## config.mk

```make
export PLATFORM = ihp-sg13g2
export DESIGN_NAME = pkt_hdr_buffer
export DESIGN_NICKNAME = d
export VERILOG_FILES = /design/src/rtl/pkt_hdr_buffer_pkg.sv /design/src/rtl/pkt_hdr_buffer.sv
export SDC_FILE = /design/constraint.sdc
export NUM_CORES = 1
export LEC_CHECK = 0
export ABC_AREA = 1
export BUFFER_PORTS_ARGS = -buffer_cell sg13g2_buf_2
export CAP_MARGIN = 5
export CORE_UTILIZATION = 43
export CTS_CLUSTER_SIZE = 4
export DETAILED_ROUTE_END_ITERATION = 7
export PLACE_DENSITY = 0.67
export SYNTH_ARGS = -nofsm -noshare
export SYNTH_HDL_FRONTEND = slang
export SYNTH_SLANG_ARGS = --single-unit
```

## constraint.sdc

```tcl
create_clock -name clk -period 2.8 [get_ports clk]
set_clock_uncertainty 0.1 [all_clocks]
set_input_delay 0.14 -clock clk [delete_from_list [all_inputs] [get_ports clk]]
set_output_delay 0.14 -clock clk [all_outputs]
set_load 0.005 [all_outputs]
```

## src/rtl/pkt_hdr_buffer_pkg.sv

```systemverilog
// Shared types and defaults for the packet header ingress buffer.
// Provides the FSM state type and the default widths used by the top.
package pkt_hdr_buffer_pkg;

  localparam int unsigned HdrMaxLenDefault = 64;
  localparam int unsigned ByteW            = 8;
  localparam int unsigned DataW            = 32;

  typedef enum logic [2:0] {
    StIdle,
    StFill,
    StDrain,
    StStart,
    StWait
  } pkt_buf_state_t;

  // State after the first byte of a packet is accepted in idle.
  function automatic pkt_buf_state_t first_byte_next(input logic        last,
                                                     input int unsigned hdr_len);
    if (last) begin
      return StStart;
    end
    return (hdr_len == 1) ? StDrain : StFill;
  endfunction

endpackage

```

## src/rtl/pkt_hdr_buffer.sv

```systemverilog
// Captures the first HDR_MAX_LEN bytes of a byte-serial packet, hands them to the parser
// with a one-cycle start pulse and holds them until the parser finishes.
module pkt_hdr_buffer
  import pkt_hdr_buffer_pkg::*;
#(
  parameter int unsigned HDR_MAX_LEN = HdrMaxLenDefault,
  parameter int unsigned LEN_W       = DataW
) (
  input  logic             clk,
  input  logic             rst,
  input  logic             in_valid_i,
  input  logic [ByteW-1:0] in_data_i,
  input  logic             in_last_i,
  output logic             in_ready_o,
  output logic             start_o,
  output logic [ByteW-1:0] pkt_hdr_o [0:HDR_MAX_LEN-1],
  output logic [LEN_W-1:0] pkt_len_o,
  input  logic             parser_ready_i,
  input  logic             cfg_busy_i,
  output logic [LEN_W-1:0] pkt_cnt_o
);

  localparam int unsigned      IdxW    = (HDR_MAX_LEN > 1) ? $clog2(HDR_MAX_LEN) : 1;
  localparam logic [LEN_W-1:0] LastIdx = LEN_W'(HDR_MAX_LEN - 1);
  localparam logic [LEN_W-1:0] LenOne  = LEN_W'(1);

  pkt_buf_state_t   state_q;
  logic [ByteW-1:0] hdr_q [0:HDR_MAX_LEN-1];
  logic [LEN_W-1:0] len_q;
  logic [LEN_W-1:0] cnt_q;
  logic             seen_low_q;

  logic             accept;
  logic             start_fire;
  logic [LEN_W-1:0] len_inc;
  logic [IdxW-1:0]  wr_idx;

  assign in_ready_o = (state_q == StIdle) || (state_q == StFill) || (state_q == StDrain);
  assign accept     = in_valid_i && in_ready_o;

  // A busy parser ignores start, so the pulse is held back until it is free.
  assign start_fire = (state_q == StStart) && !cfg_busy_i;
  assign start_o    = start_fire;

  assign len_inc = (len_q == {LEN_W{1'b1}}) ? len_q : len_q + LenOne;
  assign wr_idx  = IdxW'(len_q);

  assign pkt_hdr_o = hdr_q;
  assign pkt_len_o = len_q;
  assign pkt_cnt_o = cnt_q;

  always_ff @(posedge clk) begin
    if (rst) begin
      state_q    <= StIdle;
      len_q      <= '0;
      cnt_q      <= '0;
      seen_low_q <= 1'b0;
      for (int i = 0; i < HDR_MAX_LEN; i++) begin
        hdr_q[i] <= '0;
      end
    end else begin
      unique case (state_q)
        StIdle: begin
          if (accept) begin
            hdr_q[0] <= in_data_i;
            for (int i = 1; i < HDR_MAX_LEN; i++) begin
              hdr_q[i] <= '0;
            end
            len_q   <= LenOne;
            state_q <= first_byte_next(in_last_i, HDR_MAX_LEN);
          end
        end
        StFill: begin
          if (accept) begin
            hdr_q[wr_idx] <= in_data_i;
            len_q         <= len_inc;
            if (in_last_i) begin
              state_q <= StStart;
            end else if (len_q == LastIdx) begin
              state_q <= StDrain;
            end
          end
        end
        StDrain: begin
          if (accept) begin
            len_q <= len_inc;
            if (in_last_i) begin
              state_q <= StStart;
            end
          end
        end
        StStart: begin
          if (start_fire) begin
            cnt_q      <= cnt_q + LenOne;
            seen_low_q <= 1'b0;
            state_q    <= StWait;
          end
        end
        StWait: begin
          // Ready may still be high from the previous packet right after start.
          if (!parser_ready_i) begin
            seen_low_q <= 1'b1;
          end
          if (seen_low_q && parser_ready_i) begin
            state_q <= StIdle;
          end
        end
        default: state_q <= StIdle;
      endcase
    end
  end

endmodule

```

# Word level (Yosys, flattened, before mapping)

Cells that the tools add are included.

Add/sub/neg operators: 2
Equal/unequal tests: 16
$lt $le $gt $ge: 2
Reduce and logical (&&, ||, !) cells: 17
Mux-type cells: 27
Bitwise logic cells: 1

Operators by type and width:

| cell                                                 | count |
|---|---|
| two-way mux 512 bit                                  | 2 |
| case mux 512 bit (2 select lines)                    | 1 |
| bitwise mux 512 bit                                  | 1 |
| two-way mux 32 bit                                   | 3 |
| adder 32 x 1 -> 32 bit, second input constant        | 2 |
| case mux 32 bit (2 select lines)                     | 1 |
| demux 8 bit (select 6 bit)                           | 1 |
| equality test 32 bit, second input constant          | 1 |
| equality test 32 x 6 -> 1 bit, second input constant | 1 |
| two-way mux 3 bit                                    | 9 |
| != test 2 bit, second input constant                 | 8 |
| case mux 3 bit (5 select lines)                      | 1 |
| two-way mux 8 bit                                    | 1 |
| >= comparator 7 bit, second input constant           | 1 |
| < comparator 7 x 1 -> 1 bit, second input constant   | 1 |
| NOT 6 -> 7 bit                                       | 1 |
| AND reduction 7 bit                                  | 1 |
| equality test 3 x 2 -> 1 bit, second input constant  | 2 |
| two-way mux 1 bit                                    | 6 |
| AND reduction 3 bit                                  | 2 |
| nonzero test 2 bit                                   | 3 |
| logical AND 1 bit                                    | 4 |
| AND reduction 4 bit                                  | 1 |
| equality test 3 x 1 -> 1 bit, second input constant  | 1 |
| 9 further kinds                                      | 10 |

Output and inout bits: 578
Flip-flop bits (word level): 580

# Longest topological paths before layout

Gate-level depths: netlist of the first run.

Word-level depth: 10
Depth in mapped cells: 17
Mapped depth without buffers: 16

# Least setup slack after synthesis of the first run

No wires, ideal clock.

Kind: register -> register
Start: reg state_q[0]
End: reg cnt_q[25], in the netlist pkt_cnt_o[25]
Library setup time: 122 ps
Stages on the path, launching flop included: 14
Period minus slack after synthesis: 1754 ps
Buffers on the path: 3
Path slack: 1046 ps
Data arrival time: 1533 ps
Cells stage by stage: dfrbpq_1 buf_8 nand2_2 nor3_2 nand4_1 buf_4 nor3_2 nand4_1 nor3_2 nand4_1 buf_4 nor3_2 a21oi_1 nor2_1

Longest elaborated chain between the ends: 3

Ends and longest elaborated chain:

| item                          | RTL line             | RTL |
|---|---|---|
| start: declaration            | pkt_hdr_buffer.sv:27 | `pkt_buf_state_t state_q;` |
| start signal: assignment      | pkt_hdr_buffer.sv:54 | `state_q <= StIdle;` |
| start signal: assignment      | pkt_hdr_buffer.sv:70 | `state_q <= first_byte_next(in_last_i, HDR_MAX_LEN);` |
| start signal: assignment      | pkt_hdr_buffer.sv:78 | `state_q <= StStart;` |
| equality test 3 x 2 -> 1 bit  | pkt_hdr_buffer.sv:42 | `assign start_fire = (state_q == StStart) && !cfg_busy_i;` |
| logical AND 1 bit             | pkt_hdr_buffer.sv:42 |  |
| named net start_o             | pkt_hdr_buffer.sv:15 | `output logic start_o,` |
| AND reduction 2 bit (no line) | -                    |  |
| end signal: assignment        | pkt_hdr_buffer.sv:94 | `cnt_q <= cnt_q + LenOne;` |
| end: declaration              | pkt_hdr_buffer.sv:30 | `logic [LEN_W-1:0] cnt_q;` |

The timed path passes the listed nets, and every way through them passes these cells.
A chain may end at the register's enable or synchronous reset.

# Final worst setup path of the first run

Start: reg state_q[0]
End: reg hdr_q, in the netlist pkt_hdr_o[108]

Longest elaborated chain between the ends: 6
Elaborated cells on any way between the ends: 11
Those cells by class: eq/ne (4); mux (1); reduce/logical (6)

Ends and longest elaborated chain:

| item                                                              | RTL line                                   | RTL |
|---|---|---|
| equality test 3 x 1 -> 1 bit or logical NOT 3 bit (tied branches) | pkt_hdr_buffer.sv:38, pkt_hdr_buffer.sv:62 |  |
| logical OR 1 bit (2 in series)                                    | pkt_hdr_buffer.sv:38                       | `assign in_ready_o = (state_q == StIdle) \|\| (state_q == StFill) \|\| (state_q == StDrain);` |
| logical AND 1 bit                                                 | pkt_hdr_buffer.sv:39                       | `assign accept = in_valid_i && in_ready_o;` |
| != test 2 bit (no line)                                           | -                                          |  |
| AND reduction 3 bit (no line)                                     | -                                          |  |
| end signal: indexed assignment                                    | pkt_hdr_buffer.sv:75                       | `hdr_q[wr_idx] <= in_data_i;` |
| end: declaration                                                  | pkt_hdr_buffer.sv:28                       | `logic [ByteW-1:0] hdr_q [0:HDR_MAX_LEN-1];` |

Several ways; a longest one is shown, not always the timed one.

==> qor.txt, run 1 <==
Status = finished with violations
Failing checks = max-fanout violations
Cell Pwr Density = 410 nW/µm²
# resized after CTS = 0
Setup repair bufs after CTS = 0
First-pass GRT wire length = 195000 µm
Maxcap violations = 0
All-Layer GR Usage = 13.0%
Initial antenna violation count = 0
CP Capture Type = flop
Synth Warn # = 1
Post-Syn Area = 46700 µm²
Clock root buffer = buf_16
WL/cell = 31.8 µm
DRT iter0 DRCs = 1309
Core ar. = 107000 µm²
Vert. Die Dim = 365 µm
Avg Vias per Cell = 5.61
CTS tree = done
Seq/Total Area, Yosys = 60.9%
WL final = 136000 µm
Routed vias = 24000
RSZ-0062 raised after global routing = no
Final Net Count = 4277
Site row count = 86
Router iterations before antenna repair = 5
CP Launch Type = flop
Area leader, netlist = dfrbpq_1
Area share of the largest cell type after synthesis = 60.9%
Seq cells post-synth = 580
Setup violators final = 0
Ports = 592
CP required = 2.96 ns
Crit path from = state_q[0]
Pleak = 3040 nW
Worst min path class = in -> reg
Total gr overflow = 0
Mean Syn Cell Area = 16.2 µm²
Crit-path max FO = 8
Port buffer count = 591
# diodes = 0
Synth area leaders = dfrbpq_1 (61%), nand2_1 (15%), a21oi_1 (11%), buf_1 (4.4%), nor2_1 (3.1%)
P&R area growth vs syn = 41.4%
Number of global-route vias before repair = 24000
Worst vdd ir = 14800 µV
Total Negative Setup Slacks = 0 ns
Die width = 365 µm
Least-Margin Pin Slew = 0.985 ns
Peak Freq = 430 MHz
Hold Vio Cnt, Final = 0
Pins over their fanout limit = 1
Clock Sinks = 580
Starting Density = 43.7%
Taps Inserted = 0
Largest net degree at the start of global routing = 17
CP Class = reg -> reg
RD Place Congestion = 0.605
# H-tree levels = 5
Worst slack at placement = 0.422 ns
Reg2reg start = state_q[0]
Total CTS buffers = 194
Clock Pin Slew Worst Setup and Hold Paths = 0.02 ns
Die area = 133000 µm²
RR Endpoint = pkt_hdr_o[108]
Post-DP HPWL = 104000 µm
Worst Path Arrival = 2.48 ns
Ratio of cells with drive above 1 in the final layout = 19.9%
Remaining DRCs = 0
Hold path startpoint = in_valid_i
Worst r2r path cells = 8
Crit path to = pkt_hdr_o[108]
Relative slew slack = 60.7%
Worst setup margin = 0.476 ns
Synth cell types = 28
Reg2reg setup slack = 0.48 ns
Crit share post-route = 83.0%
Syn Inst Count = 2891
Latest clock arrival within the worst-skew pair = 0.40 ns
Final min period = 2.32 ns
Clock buffer depth = 4
Slew Limit Fails = 0
Post-route ant nets = 0
-- worst min-delay path by stage --
stage,end,slack (ns),depth (start not counted)
floorplan,pkt_cnt_o[31],0.17,1
CTS,pkt_len_o[22],0.05,5
global route,pkt_len_o[22],0.10,5
finish,pkt_len_o[22],0.10,5
global placement,pkt_hdr_o[510],0.18,2
detailed placement,pkt_hdr_o[509],0.18,2
-- area by class of cell --
type	count	area [µm²]
inverter	87	481
sequential	580	28400
fill	5350	40900
tie	580	4210
multi-input combinational	1926	15600
timing repair buffer	894	7860
clock buffer	209	9480
-- what timing repair did --
action | 4_1_cts | 5_1_grt
hold buffers | 14 | 0
setup endpoints to repair | 0 | 0
hold endpoints to repair | 37 | 0
-- power by group --
group | switching, mW | internal, mW
Combinational | 0.950 | 0.210
Sequential | 0.0244 | 11.3
Clock | 3.75 | 10.8
Total | 4.73 | 22.3
-- through the flow --
stage	util, %	instances	power [mW]	area [µm²]	hold WS, ns
after floorplan	-	3470	12.1	50900	0.171
after global placement	52.7	4053	12.5	56300	0.176
after detailed placement	52.7	4053	12.5	56300	0.181
after CTS	61.8	4276	27.0	66000	0.0530
after global routing	61.8	4276	27.6	66000	0.102
final	61.8	4276	27.0	66000	0.105
-- critical path: stages (launching register included) --
cell      delay (ns)
dfrbpq_1        0.22
inv_1           0.07
nor3_1          0.35
nand2_1         0.14
nor2_1          0.54
buf_2           0.32
buf_1           0.24
nand2_1         0.10
a21oi_1         0.10
-- synthesized netlist by cell type --
master,instances
nor3_2,5
nor2_1,200
buf_4,2
nand2_1,966
buf_1,284
nor4_2,2
nand4_1,12
nand3b_1,1
and4_1,1
nor2b_2,2
nor4_1,5
buf_8,2
nand2_2,5
nor2b_1,6
nand3_1,23
nand2b_1,4
and2_1,10
inv_1,83
nor3_1,55
a221oi_1,1
a22oi_1,48
o21ai_1,22
inv_2,4
dfrbpq_1,580
buf_2,9
tiehi,1
a21oi_1,555
nor2_2,3
-- kinds of logic (layout without fill, tap and decap cells) --
| kind of cell | Yosys count | after routing | synth area share (%) |
|---|---|---|---|
| flops | 580 | 580 | 60.9 |
| other cells | 1 | 580 | 0.0155 |
| buf+inv | 384 | 1190 | 5.78 |
| compound gates | 626 | 626 | 12.4 |
| simple gates | 1300 | 1300 | 21.0 |
-- flip-flops by register name, indices dropped and copies added (netlist names) --
name	flops
pkt_len_o	32
pkt_hdr_o	512
seen_low_q	1
pkt_cnt_o	32
state_q	3
-- metal layers --
metal	part of all wire (%)	up-vias	routed length [µm]	global-route usage (%)
Metal5	0.041	-	56	0
Metal4	3.8	6	5170	0.440
Metal3	46	610	61900	21.3
Metal2	51	11400	68800	31.1
Metal1	-	12000	-	-
-- placed cells by master (no fill, tap or decap), drive strengths merged --
cell / Yosys / layout
nand3: 23 / 23
dfrbpq: 580 / 580
tiehi: 1 / 580
and4: 1 / 1
dlygate4sd3: 0 / 14
nand2b: 4 / 4
buf: 297 / 1089
nor3: 60 / 60
a21oi: 555 / 555
and2: 10 / 10
o21ai: 22 / 22
a22oi: 48 / 48
nand2: 971 / 971
nor4: 7 / 7
nor2: 203 / 203
nand4: 12 / 12
nor2b: 8 / 8
nand3b: 1 / 1
inv: 87 / 87
a221oi: 1 / 1
(Power assumes the default switching activity.)
==> run 2: changes to the inputs <==
--- a/config.mk
+++ b/config.mk
@@ -5,13 +5,13 @@
 export SDC_FILE = /design/constraint.sdc
 export NUM_CORES = 1
 export LEC_CHECK = 0
-export ABC_AREA = 1
+export ABC_AREA = 0
 export BUFFER_PORTS_ARGS = -buffer_cell sg13g2_buf_2
 export CAP_MARGIN = 5
 export CORE_UTILIZATION = 43
 export CTS_CLUSTER_SIZE = 4
 export DETAILED_ROUTE_END_ITERATION = 7
-export PLACE_DENSITY = 0.67
+export PLACE_DENSITY = 0.69
 export SYNTH_ARGS = -nofsm -noshare
 export SYNTH_HDL_FRONTEND = slang
 export SYNTH_SLANG_ARGS = --single-unit
==> constraint.sdc (replaced) <==
create_clock -name clk -period 1.99 [get_ports clk]
set_clock_uncertainty 0.1 [all_clocks]
set_input_delay 0.0995 -clock clk [delete_from_list [all_inputs] [get_ports clk]]
set_output_delay 0.0995 -clock clk [all_outputs]
set_load 0.005 [all_outputs]
==> qor.txt, run 2 <==
Hold Vio Cnt, Final = 0 (unchanged)
Router iterations before antenna repair = 5 (unchanged)
Remaining DRCs = 0 (unchanged)
Worst slack at placement = 0.136 ns (-0.286 ns)
Final min period = 1.88 ns
# diodes = 0 (unchanged)
Syn Inst Count = 2426 (-16%)
Seq pwr share = 40.9% (-1.0 points)
Clock root buffer = buf_16
DRT iter0 DRCs = 1262 (-3.6%)
Total Negative Setup Slacks = 0 ns (unchanged)
Final Power = 39.0 mW (+44%)
Core ar. = 105000 µm² (-2.2%)
Least-Margin Pin Slew = 0.562 ns (-0.423 ns)
Crit-path cells = nand3b_1 > buf_1 > nor2_1 > buf_2
Status = finished with violations
Worst vdd ir = 15200 µV (+2.8%)
Crit share post-route = 94.2%
Pleak = 3030 nW (-0.18%)
Slowest-stage cell, CP = nor2_1
Crit-path max FO = 7 (-1)
Total gr overflow = 0 (unchanged)
Count leader, synth = nor2_1
Clock Sinks = 580 (unchanged)
Worst Path Buf+Inv = 2 (-1)
Post-Syn Area = 45700 µm² (-2.1%)
Filler Cell Count = 5092 (-4.8%)
Cell Pwr Density = 606 nW/µm² (+48%)
P&R area growth vs syn = 40.9%
Clock Pin Slew Worst Setup and Hold Paths = 0.02 ns (about the same)
CP Launch Type = flop
Worst Path Arrival = 1.68 ns (-0.80 ns)
Maxcap violations = 0 (unchanged)
Starting Density = 43.7% (about the same)
Peak Freq = 533 MHz
Die width = 361 µm (-0.95%)
WL final = 134000 µm (-1.8%)
Seq cells post-synth = 580 (unchanged)
Clk network pwr share = 52.4% (-1.4 points)
Worst min path class = reg -> reg
Die area = 130000 µm² (-1.9%)
Synth cell types = 33 (+18%)
CTS tree = done
Final Net Count = 3811 (-11%)
Post-DP HPWL = 101000 µm (-2.3%)
Internal power = 31.7 mW (+42%)
Synth top cells by count = nor2_1 (616), dfrbpq_1 (580), a22oi_1 (490), buf_2 (168), buf_1 (97)
Clock buffer depth = 4 (unchanged)
CP max stage delay = 0.37 ns (-0.17 ns)
Most frequent cells in the layout = buf_2 (625), nor2_1 (616), dfrbpq_1 (580), tiehi (580), a22oi_1 (490)
CP Class = reg -> out
Avg Vias per Cell = 5.77 (+2.9%)
Sw Pwr = 7.34 mW (+55%)
Post-layout util = 61.6% (-0.15 points)
Comb pwr share = 6.8% (+2.5 points)
Setup violators final = 0 (unchanged)
All-Layer GR Usage = 12.9% (-0.12 points)
CP Capture Type = output pin
Latest clock arrival within the worst-skew pair = 0.41 ns (about the same)
Port buffer count = 591 (unchanged)
Non-Filler Instances = 3810 (-11%)
Initial antenna violation count = 0 (unchanged)
Seq/Total Area, Yosys = 62.2% (+1.3 points)
Routed vias = 22000 (-8.4%)
Taps Inserted = 0 (unchanged)
Failing checks = max-fanout violations
Site row count = 85 (-1.2%)
Sw frac = 18.8% (+1.3 points)
Worst setup margin = 0.115 ns (-0.361 ns)
Critical path's top delay family = simple AND/OR/NAND/NOR gates
RD Place Congestion = 0.632 (+4.4%)
Ratio of cells with drive above 1 in the final layout = 22.8% (+2.8 points)
CP required = 1.79 ns (-1.17 ns)
Post-route ant nets = 0 (unchanged)
Commonest non-fill, non-tap cell in the layout = buf_2
Area leader, netlist = dfrbpq_1
Placed cells = 3588 (-11%)
# H-tree levels = 5 (unchanged)
First-pass GRT wire length = 190000 µm (-2.9%)
Synth Warn # = 1 (unchanged)
Ports = 592 (unchanged)
Mean Syn Cell Area = 18.8 µm² (+17%)
WL/cell = 35.1 µm (+10%)
Largest register FFs = 512 (unchanged)
Largest net degree at the start of global routing = 17 (unchanged)
Slew Limit Fails = 0 (unchanged)
Main synth FF type = dfrbpq_1
Pins over their fanout limit = 1 (unchanged)
Number of global-route vias before repair = 22800 (-5.1%)
Setup repair bufs after CTS = 0 (unchanged)
Vert. Die Dim = 361 µm (-0.95%)
Area share of the largest cell type after synthesis = 62.2% (+1.3 points)
Synth area leaders = dfrbpq_1 (62%), a22oi_1 (12%), nor2_1 (9.8%), buf_2 (3.3%), buf_4 (2.1%)
Relative slew slack = 77.6% (+17 points)
Total CTS buffers = 194 (unchanged)
==> run 2: final cells by class <==
cell class | instances | area [µm²] | share of cell area [%]
Tie cell | 580 | 4210 | 6.53
Timing Repair Buffer | 932 | 8320 | 12.9
Multi-Input combinational cell | 1500 | 14000 | 21.7
Sequential cell | 580 | 28400 | 44.1
Clock buffer | 209 | 9480 | 14.7
Inverter | 9 | 49.0 | 0.0760
==> run 2: worst reg2reg max path: cells and delay by family, from the launching register on <==
| kind | cells | stage delay, ns |
|---|---|---|
| AND/OR/NAND/NOR | 3 | 0.49 |
| buffers and inverters | 2 | 0.41 |
| flip-flops | 1 | 0.26 |
| AO/OA/AOI/OAI | 2 | 0.45 |
==> run 2: repair_timing <==
| item | 4_1_cts | 5_1_grt |
|---|---|---|
| hold endpoints to repair | 32 | 0 |
| endpoints found under the setup margin | 0 | 11 |
| gates resized for setup | 0 | 1 |
| hold buffers | 13 | 0 |
==> run 2: stage by stage <==
| stage | hold WS [ns] | cell area [µm²] |
|---|---|---|
| after floorplan | 0.157 | 49900 |
| after global placement | 0.185 | 54700 |
| after detailed placement | 0.195 | 54700 |
| after CTS | 0.143 | 64400 |
| after global routing | 0.157 | 64400 |
| final | 0.199 | 64400 |
==> run 2: power by group through the flow <==
| stage | logic [mW] | clock network (mW) | registers [mW] |
|---|---|---|---|
| CTS | 2.58 | 20.4 | 16.0 |
| global route | 2.89 | 21.0 | 16.0 |
| global placement | 2.55 | 0 | 16.1 |
| detailed placement | 2.54 | 0 | 16.1 |
| finish | 2.64 | 20.4 | 16.0 |
| floorplan | 1.83 | 0 | 16.0 |
==> run 2: cell families after synthesis <==
logic type	share of synthesized area (%)
AOI/OAI and AO/OA	13.7
buffers and inverters	7.32
muxes	0.357
xor gates and xnor gates	1.78
DFF	62.2
and+or+nand+nor	14.7
other	0.0159
==> run 2: metal layers <==
layer   share of wire [%]  routed length, µm  up-vias  GRT usage [%]
Metal1                  -                  -    11100              -
Metal2                 46              61100    10400           27.3
Metal3                 52              69100      495           24.2
Metal4                2.5               3320        8          0.235
Metal5              0.051                 68        -              0
==> run 2: path summary, 6_finish.rpt <==
kind | cells past startpoint | slack, ns | from | to
worst max-delay path | 4 | 0.11 | state_q[0] | start_o
worst min-delay path | 2 | 0.20 | pkt_hdr_o[322] | pkt_hdr_o[322]
worst max register to register | 7 | 0.14 | pkt_len_o[5] | pkt_hdr_o[58]
worst min register to register | 2 | 0.20 | pkt_hdr_o[322] | pkt_hdr_o[322]
==> run 3: changes to the inputs <==
--- a/config.mk
+++ b/config.mk
@@ -5,7 +5,7 @@
 export SDC_FILE = /design/constraint.sdc
 export NUM_CORES = 1
 export LEC_CHECK = 0
-export ABC_AREA = 0
+export ABC_AREA = 1
 export BUFFER_PORTS_ARGS = -buffer_cell sg13g2_buf_2
 export CAP_MARGIN = 5
 export CORE_UTILIZATION = 43
==> qor.txt, run 3 (same netlist as run 1, synthesis figures left out) <==
Crit share post-route = 94.2% (about the same)
Hold path startpoint = pkt_hdr_o[508]
All-Layer GR Usage = 13.0% (+0.12 points)
CP required = 2.19 ns (+0.40 ns)
WL/cell = 31.6 µm (-9.9%)
Avg Vias per Cell = 5.60 (-2.9%)
Routed vias = 24300 (+11%)
Total Negative Setup Slacks = 0 ns (unchanged)
Commonest non-fill, non-tap cell in the layout = nand2_1
Remaining DRCs = 0 (unchanged)
CP Capture Type = flop
Worst vdd ir = 14400 µV (-5.6%)
DRT iter0 DRCs = 1538 (+22%)
Reg2reg start = pkt_len_o[2]
Cell Pwr Density = 569 nW/µm² (-6.1%)
Final Net Count = 4347 (+14%)
Ports = 592 (unchanged)
Post-layout util = 62.7% (+1.1 points)
Die width = 365 µm (+0.95%)
Final Power = 38.1 mW (-2.3%)
Cell mode on critical path = nor2_1
Final min period = 1.88 ns (+0.000195 ns)
Worst Path Arrival = 2.08 ns (+0.40 ns)
P&R area growth vs syn = 43.6%
# H-tree levels = 5 (unchanged)
Starting Density = 43.7% (about the same)
Largest register FFs = 512 (unchanged)
Taps Inserted = 0 (unchanged)
Total gr overflow = 0 (unchanged)
Reg2reg setup slack = 0.11 ns (-0.03 ns)
Router iterations before antenna repair = 5 (unchanged)
Crit path from = pkt_len_o[2]
Failing checks = max-fanout violations
# diodes = 0 (unchanged)
Hold Vio Cnt, Final = 0 (unchanged)
Pleak = 3010 nW (-0.87%)
RSZ-0062 raised after global routing = yes
CP Launch Type = flop
Maxcap violations = 0 (unchanged)
Worst min path class = reg -> reg
Clock Sinks = 580 (unchanged)
CP Class = reg -> reg
Pins over their fanout limit = 1 (unchanged)
Die area = 133000 µm² (+1.9%)
CTS tree = done
Least-Margin Pin Slew = 0.455 ns (-0.107 ns)
Latest clock arrival within the worst-skew pair = 0.44 ns (+0.03 ns)
RD Place Congestion = 0.620 (-1.9%)
Crit-path cells = inv_2 > nor2_1 > inv_1 > nor3_2 > buf_1 > nand2b_1 > nor2b_2 > nand3_1 > nor2_2 > nand2_1 > nor2_1 > inv_1 > nor2_1 > nand2_1 > nor2_1 > nor2_1 > nor3_1
Port buffer count = 591 (unchanged)
Site row count = 86 (+1.2%)
Ratio of cells with drive above 1 in the final layout = 21.6% (-1.1 points)
Status = finished with violations
WL final = 137000 µm (+2.8%)
CP max stage delay = 0.21 ns (-0.16 ns)
Most frequent cells in the layout = nand2_1 (963), buf_2 (645), tiehi (580)
Post-route ant nets = 0 (unchanged)
Slew Limit Fails = 0 (unchanged)
Total CTS buffers = 194 (unchanged)
Largest net degree at the start of global routing = 17 (unchanged)
Clock Pin Slew Worst Setup and Hold Paths = 0.02 ns (about the same)
Number of global-route vias before repair = 23800 (+4.8%)
First-pass GRT wire length = 195000 µm (+2.9%)
Vert. Die Dim = 365 µm (+0.95%)
Initial antenna violation count = 0 (unchanged)
Crit-path max FO = 6 (-1)
Relative slew slack = 81.9% (+4.3 points)
Clock buffer depth = 4 (unchanged)
Post-DP HPWL = 103000 µm (+1.8%)
Filler Cell Count = 5248 (+3.1%)
Clock root buffer = buf_16
Setup violators final = 0 (unchanged)
Core ar. = 107000 µm² (+2.2%)
Slowest-stage cell, CP = dfrbpq_2
Peak Freq = 533 MHz (about the same)
## run 3: cell count changes in the layout (fill, tap and decap cells not counted), moves of 13 or more
| cell | change |
|---|---|
| a22oi_1 | -442 |
| xor2_1 | -32 |
| buf_4 | +13 |
| o21ai_1 | -49 |
| nand3_1 | -14 |
| and2_1 | -17 |
| buf_2 | +20 |
| a21oi_1 | +518 |
| inv_1 | +73 |
| xnor2_1 | -24 |
| nor3_1 | +37 |
| or2_1 | -18 |
| nor2_1 | -422 |
| nand2_1 | +920 |
## run 3: what timing repair did
item	4_1_cts	5_1_grt
resized for setup	0	46
setup endpoints to repair	0	316
hold buffers	14	9
hold endpoints to repair	50	9
setup buffers	0	18
## run 3: worst paths after layout
path	to	cells after the start
worst max-delay path	pkt_len_o[18]	17
worst min register to register	pkt_hdr_o[508]	2
worst min-delay path	pkt_hdr_o[508]	2
worst max register to register	pkt_len_o[18]	17
## run 3: report_power, final
part,internal [mW],switching (mW)
Combinational,0.379,1.40
Sequential,15.9,0.0365
Clock,15.2,5.22
Total,31.5,6.65
## run 3: layout make-up
cell class	count	area (µm²)	share of cell area (%)
flip-flops and latches	580	28400	42.4
multi-input cells	1926	15700	23.4
clock buffers	209	9480	14.1
repair buffers	964	8740	13.0
tie cells	580	4210	6.28
inverters	87	483	0.720
## run 3: layer usage
metal / part of all wire (%) / up-vias / global-route usage (%) / wire length (µm)
Metal1: - / 12200 / - / -
Metal2: 51 / 11500 / 31.7 / 70400
Metal3: 45 / 679 / 21.1 / 61900
Metal4: 3.5 / 4 / 0.143 / 4870
Metal5: 0.023 / - / 0 / 32
## run 3: critical path: cells and delay by family (launching register included)
family,cells,cell delay [ns]
buffers and inverters,4,0.32
DFF,1,0.21
and+or+nand+nor,13,1.13
## run 3: metrics by stage
stage	worst slack [ns]	cells	hold slack [ns]	instance area, µm²
floorplan	0.236	3470	0.135	50900
global placement	0.112	4096	0.176	56800
detailed placement	0.0843	4096	0.182	56800
CTS	0.0573	4319	0.166	66500
global route	-0.0210	4346	0.0502	67000
finish	0.115	4346	0.186	67000
